<file path="src/rtl/imem_loader.sv">
// Instruction-memory loader: turns a length-prefixed big-endian byte stream into
// 16-bit instruction-memory writes and holds the CPU in reset until the load is done.
module imem_loader #(
  parameter logic [15:0] BASE_ADDR = 16'h0000,
  parameter int          MAX_WORDS = 256
) (
  input  logic        clock,
  input  logic        reset,
  input  logic        start,
  input  logic        abort,
  input  logic        in_valid,
  input  logic [7:0]  in_data,
  output logic        in_ready,
  output logic        mem_we,
  output logic [15:0] mem_addr,
  output logic [15:0] mem_wdata,
  output logic        cpu_hold,
  output logic        busy,
  output logic        done,
  output logic        error,
  output logic [15:0] words_loaded
);

  localparam logic [16:0] MAX_W = 17'(MAX_WORDS);

  typedef enum logic [2:0] {
    IDLE, LEN_HI, LEN_LO, DATA_HI, DATA_LO, WRITE, DONE, ERROR
  } state_t;

  state_t      state_q, state_d;
  logic [15:0] count_q, count_d;
  logic [7:0]  hi_q, hi_d;
  logic [15:0] wdata_q, wdata_d;
  logic [15:0] addr_q, addr_d;
  logic [15:0] wl_q, wl_d;
  logic        in_ready_q, in_ready_d;
  logic        mem_we_q, mem_we_d;
  logic        cpu_hold_q, cpu_hold_d;
  logic        busy_q, busy_d;
  logic        done_q, done_d;
  logic        error_q, error_d;
  logic        xfer;

  assign xfer = in_valid && in_ready_q;

  always_comb begin
    state_d = state_q;
    count_d = count_q;
    hi_d    = hi_q;
    wdata_d = wdata_q;
    addr_d  = addr_q;
    wl_d    = wl_q;
    case (state_q)
      IDLE, DONE, ERROR: begin
        if (start) begin
          state_d = LEN_HI;
          wl_d    = '0;
          addr_d  = BASE_ADDR;
        end
      end
      LEN_HI: begin
        if (abort) begin
          state_d = ERROR;
        end else if (xfer) begin
          count_d = {in_data, count_q[7:0]};
          state_d = LEN_LO;
        end
      end
      LEN_LO: begin
        if (abort) begin
          state_d = ERROR;
        end else if (xfer) begin
          count_d = {count_q[15:8], in_data};
          if (count_d == 16'd0)
            state_d = DONE;
          else if ({1'b0, count_d} > MAX_W)
            state_d = ERROR;
          else
            state_d = DATA_HI;
        end
      end
      DATA_HI: begin
        if (abort) begin
          state_d = ERROR;
        end else if (xfer) begin
          hi_d    = in_data;
          state_d = DATA_LO;
        end
      end
      DATA_LO: begin
        if (abort) begin
          state_d = ERROR;
        end else if (xfer) begin
          wdata_d = {hi_q, in_data};
          state_d = WRITE;
        end
      end
      WRITE: begin
        // The write in this cycle always lands, even if abort arrives with it.
        wl_d   = wl_q + 16'd1;
        addr_d = addr_q + 16'd2;
        if (abort)
          state_d = ERROR;
        else if (wl_d == count_q)
          state_d = DONE;
        else
          state_d = DATA_HI;
      end
      default: state_d = IDLE;
    endcase

    in_ready_d = (state_d == LEN_HI) || (state_d == LEN_LO) ||
                 (state_d == DATA_HI) || (state_d == DATA_LO);
    mem_we_d   = (state_d == WRITE);
    busy_d     = in_ready_d || mem_we_d;
    done_d     = (state_d == DONE);
    error_d    = (state_d == ERROR);
    cpu_hold_d = (state_d != DONE);
  end

  always_ff @(posedge clock or posedge reset) begin
    if (reset) begin
      state_q    <= IDLE;
      count_q    <= '0;
      hi_q       <= '0;
      wdata_q    <= '0;
      addr_q     <= BASE_ADDR;
      wl_q       <= '0;
      in_ready_q <= 1'b0;
      mem_we_q   <= 1'b0;
      cpu_hold_q <= 1'b1;
      busy_q     <= 1'b0;
      done_q     <= 1'b0;
      error_q    <= 1'b0;
    end else begin
      state_q    <= state_d;
      count_q    <= count_d;
      hi_q       <= hi_d;
      wdata_q    <= wdata_d;
      addr_q     <= addr_d;
      wl_q       <= wl_d;
      in_ready_q <= in_ready_d;
      mem_we_q   <= mem_we_d;
      cpu_hold_q <= cpu_hold_d;
      busy_q     <= busy_d;
      done_q     <= done_d;
      error_q    <= error_d;
    end
  end

  assign in_ready     = in_ready_q;
  assign mem_we       = mem_we_q;
  assign mem_addr     = addr_q;
  assign mem_wdata    = wdata_q;
  assign cpu_hold     = cpu_hold_q;
  assign busy         = busy_q;
  assign done         = done_q;
  assign error        = error_q;
  assign words_loaded = wl_q;

endmodule

</file>
<file path="config.mk">
export PLATFORM = ihp-sg13g2
export DESIGN_NAME = imem_loader
export DESIGN_NICKNAME = d
export VERILOG_FILES = /design/src/rtl/imem_loader.sv
export SDC_FILE = /design/constraint.sdc
export NUM_CORES = 1
export LEC_CHECK = 0
export ABC_AREA = 0
export BUFFER_PORTS_ARGS = -buffer_cell sg13g2_buf_4
export CORE_MARGIN = 24
export CORE_UTILIZATION = 55
export DETAILED_ROUTE_END_ITERATION = 6
export PLACE_DENSITY = 0.82
export SKIP_LAST_GASP = 1
export SYNTH_ARGS = -nofsm -noshare
export SYNTH_HDL_FRONTEND = slang
export SYNTH_SLANG_ARGS = --single-unit
</file>
<file path="constraint.sdc">
create_clock -name clock -period 4.2 [get_ports clock]
set_input_delay 0.42 -clock clock [delete_from_list [all_inputs] [get_ports clock]]
set_output_delay 0.42 -clock clock [all_outputs]
set_load 0.01 [all_outputs]
</file>
Word level (Yosys, flattened, before mapping)
Cells that the tools add are included.

cells by class
  $add $sub $neg = 2
  magnitude comparators = 1
  eq/ne operators = 17
  multiplexer cells = 22
  bitwise gates (word level) = 3
  reduce and logical (&&, ||, !) cells = 14

operators by type and width
  kind                                                 number
  case mux 16 bit (2 select lines)                     3
  2-to-1 mux 16 bit                                    3
  2-to-1 mux 3 bit                                     13
  == test 3 bit, second input constant                 8
  case mux 3 bit (6 select lines)                      1
  adder 16 x 1 -> 16 bit, second input constant        1
  adder 16 x 2 -> 16 bit, second input constant        1
  == test 16 bit                                       1
  > comparator 16 x 9 -> 1 bit, second input constant  1
  logical NOT 16 bit                                   1
  2-to-1 mux 8 bit                                     2
  == test 3 x 2 -> 1 bit, second input constant        4
  AND reduction 4 bit                                  2
  == test 3 x 1 -> 1 bit, second input constant        2
  AND reduction 3 bit                                  2
  logical OR 1 bit                                     4
  logical NOT 3 bit                                    1
  != test 3 bit, second input constant                 1
  NOT 1 bit                                            3
  OR reduction 3 bit                                   1
  != test 2 bit, second input constant                 1
  AND reduction 2 bit                                  1
  nonzero test 2 bit                                   1
  logical AND 1 bit                                    1

word-level totals
  register bits after elaboration = 81
  input bits = 13
  word-level logic and storage cells = 72

Longest topological paths before layout
  depth after elaboration = 11
  gate-level depth with buffers = 12
  depth with buffers taken out = 7

Worst setup path before layout
OpenSTA, ideal clock, no wires.

  kind = in2reg
  start point = input port in_data[7]
  end point = register wdata_q[0] (netlist: mem_wdata[0])
  setup time = 0.122 ns
  arrival time = 1.461 ns
  required time = 4.078 ns
  setup slack = 2.617 ns
  stages = 10
  path through = nor4_1 -> nand2_1 -> xor2_1 -> a22oi_1 -> buf_4 -> a22oi_1 -> nor2_2 -> buf_8 -> buf_16 -> mux2_1

RTL lines
  what                  line  text
  from (decl)           12    input logic [7:0] in_data,
  to (signal assigned)  139   wdata_q <= wdata_d;
  to (decl)             33    logic [15:0] wdata_q, wdata_d;

Worst setup path after layout
  start point = register state_q[1]
  end point = register wdata_q[8] (netlist: mem_wdata[8])

on the way
  word-level cells in the longest chain between the ends = 2

RTL lines
  what                           line  text
  from (decl)                    30    state_t state_q, state_d;
  from (signal assigned)         136   state_q <= state_d;
  == test 3 bit                  53    case (state_q)
  AND reduction 3 bit (no line)  -

Every way passes these cells.
A chain may end at the register's enable or synchronous reset.

==> reports/qor.txt <==
Post-synthesis sequential area ratio -> 48.7%
Placed wire-length estimate -> 11.8 mm
Core area -> 0.0141 sq mm
Critical Path End -> mem_wdata[8]
Status -> finished, violations left
IO buf count -> 65
Top delay family on crit path -> multiplexers
# resized after CTS -> 0
Critical Path Start Type -> register
Vias per cell -> 6.57
Vias in the first global route -> 3,578
DRT Wirelength -> 14.8 mm
Post-Synthesis Cell Area -> 0.00804 sq mm
# DRC -> 0
Worst IR Drop VDD -> 3.63 mV
Static leakage -> 373 nW
CTS tree -> built
Crit-path cells -> buf_1, mux2_2, nor2_1, nor4_2, a22oi_1, a22oi_1, nor2_2, buf_1, mux2_2
Hold Fails Final Rpt -> 0
Crit path from -> state_q[1]
Flop pwr share -> 53.2%
Rows -> 31
Clock Pin Slew Worst Setup and Hold Paths -> 30 ps
CP Depth -> 9
Logic gate share of total power -> 29.7%
Worst path max stage delay -> 240 ps
Die area -> 0.0285 sq mm
Routability cong. -> 0.513
First-pass GRT wire length -> 23.7 mm
Layout cell share with drive strength beyond 1 -> 18.3%
Avg WL per Cell -> 27.5 um
Tightest Hold Check Type -> input port to register
Switch Pwr -> 0.717 mW
CTS hold repair buffers -> 0
Die height -> 169 um
WP data arrival -> 2150 ps
Metal3 WL post-DR -> 6.40 mm
Place WS -> 2070 ps
Clock Power Share -> 17.1%
Inserted Diodes -> 0
Initial Utilization -> 56.9%
Total track usage -> 7.21%
CTS Buffer Depth -> 2
Fill count -> 680
Nets -> 555
Synth Register Bits -> 80
Clk Tree Root Cell -> buf_4
Layout area overhead -> 13.9%
Switching Fraction -> 25.6%
CP endpoint kind -> register
CP Max Fanout -> 8
Total clock sinks -> 80
Non-filler instance count after layout -> 540
Vias -> 3,550
Slew headroom -> 70.8%
Yosys warning count -> 1
Initial antenna violation count -> 0
First-pass DRT Iterations -> 4
Mean Syn Cell Area -> 17.4 sq um
Setup slack, reg-to-reg -> 2260 ps
Post-DRT Antenna Nets -> 0
Max-fanout violation count -> 1
Slew @ Worst Pin -> 732 ps
Register-to-Register Path Depth -> 9
Placed Cells -> 523
Max Freq -> 517 MHz
CP max-delay cell -> a22oi_1
Die width -> 169 um
Worst Path Buf+Inv -> 2
Reg2reg end -> mem_wdata[8]
WP data required -> 4420 ps
Global route overflow -> 0
Number of H-tree levels -> 4
Net count after synthesis -> 476
Post-synthesis cell count -> 463
Final min period -> 1940 ps
Setup Total Neg Slack -> 0 ps
TAP cells -> 0
Fin crit share -> 46.1%
Fin worst setup slack -> 2260 ps
Internal power -> 2.08 mW
Final Slew Violations -> 0
Failing checks -> fanout limit
Setup violations, final -> 0
RR Startpoint -> state_q[1]
Setup skew after layout -> 2.94 ps
Setup CP Type -> register to register
Metal2 WL -> 7.91 mm
Maxcap violations -> 0
Power per Cell Area -> 305 mW/mm^2
Post-CTS Setup Bufs -> 0
RSZ-0062 raised after global routing -> false
Iteration-0 DRC count of the detailed router -> 274
Worst-Skew Late Latency -> 340 ps
IO Pins -> 67
Netlist cell types -> 37
Commonest non-fill, non-tap cell in the layout -> dfrbpq_1
Largest net degree at the start of global routing -> 17
WL Metal4 -> 522 um
CTS Buf Count -> 17
Most frequent cells in the layout -> dfrbpq_1 (80), o21ai_1 (66), buf_4 (66)
stage by stage:
| stage | hold slack, ps | area [sq um] | util, % | total power [mW] |
|---|---|---|---|---|
| final | 277 | 9150 | 64.8 | 2.80 |
| after global routing | 248 | 9150 | 64.8 | 2.93 |
| after floorplan | 279 | 8040 | - | 2.09 |
| after detailed placement | 308 | 8760 | 62.1 | 2.33 |
| after CTS | 262 | 9150 | 64.8 | 2.81 |
| after global placement | 301 | 8760 | 62.1 | 2.29 |
area by class of cell:
cell class,count,area [sq um],area share [%]
clock buffer,17,392,4.28
inverter,9,50.8,0.555
multi-input combinational,329,3560,38.9
sequential,80,3920,42.8
tie,1,7.26,0.0793
timing repair buffer,104,1230,13.4
per-layer routing:
layer / GRT usage [%] / share of wire (%) / vias up
Metal5: 0 / 0 / -
Metal4: 0.0473 / 3.5 / 0
Metal3: 11.0 / 43 / 114
Metal1: - / - / 1826
Metal2: 18.6 / 53 / 1610
worst min-delay path, cell delays in order:
cell     delay, ps
buf_4           70
nand2_1         40
o21ai_1         50
state kept, by name, summed over array words and instances (netlist names), 3 cells and up:
name / count
count_q: 16
mem_wdata: 16
state_q: 3
words_loaded: 16
mem_addr: 15
hi_q: 8
cells in the mapped netlist (all sizes together):
cell | n | area (sq um)
dfrbpq | 80 | 3920
o21ai | 66 | 599
nand2 | 47 | 341
buf | 44 | 504
mux2 | 40 | 740
nor2 | 30 | 221
nand3 | 20 | 181
a21oi | 18 | 163
xor2 | 12 | 174
nand3b | 11 | 140
nor3 | 10 | 105
and2 | 9 | 81.6
inv | 9 | 50.8
a21o | 8 | 102
nor2b | 7 | 63.5
nor4 | 7 | 109
xnor2 | 7 | 102
nand2b | 6 | 54.4
or2 | 6 | 58.1
a22oi | 5 | 54.2
a221oi | 4 | 58.1
and4 | 4 | 58.1
or3 | 4 | 50.8
nand4 | 3 | 32.7
or4 | 3 | 43.5
and3 | 2 | 25.4
tielo | 1 | 7.26
power by group through the flow:
stage	combinational (mW)	sequential, mW	clock [mW]
2_1_floorplan	0.621	1.47	0
5_1_grt	0.909	1.51	0.516
3_3_place_gp	0.800	1.49	0
6_report	0.831	1.49	0.479
4_1_cts	0.833	1.49	0.487
3_5_place_dp	0.833	1.50	0
worst min path at each step:
stage	start	to	slack (ps)	cells past startpoint
finish	in_data[0]	count_q[8]	280	3
global route	in_data[0]	count_q[8]	250	3
CTS	in_data[0]	count_q[8]	260	3
detailed placement	mem_addr[11]	mem_addr[11]	310	1
global placement	mem_addr[12]	mem_addr[12]	300	1
floorplan	count_q[14]	count_q[14]	280	2
kinds of logic (layout without fill, tap and decap cells):
family / after synthesis / in the layout / share of synthesized area [%]
mux: 40 / 40 / 9.21
xor+xnor: 19 / 19 / 3.43
compound gates: 101 / 101 / 12.1
other cells: 1 / 1 / 0.0903
flops: 80 / 80 / 48.7
simple gates: 169 / 169 / 19.5
buf+inv: 53 / 130 / 6.91
No activity file was read; power rests on OpenSTA's default activity.
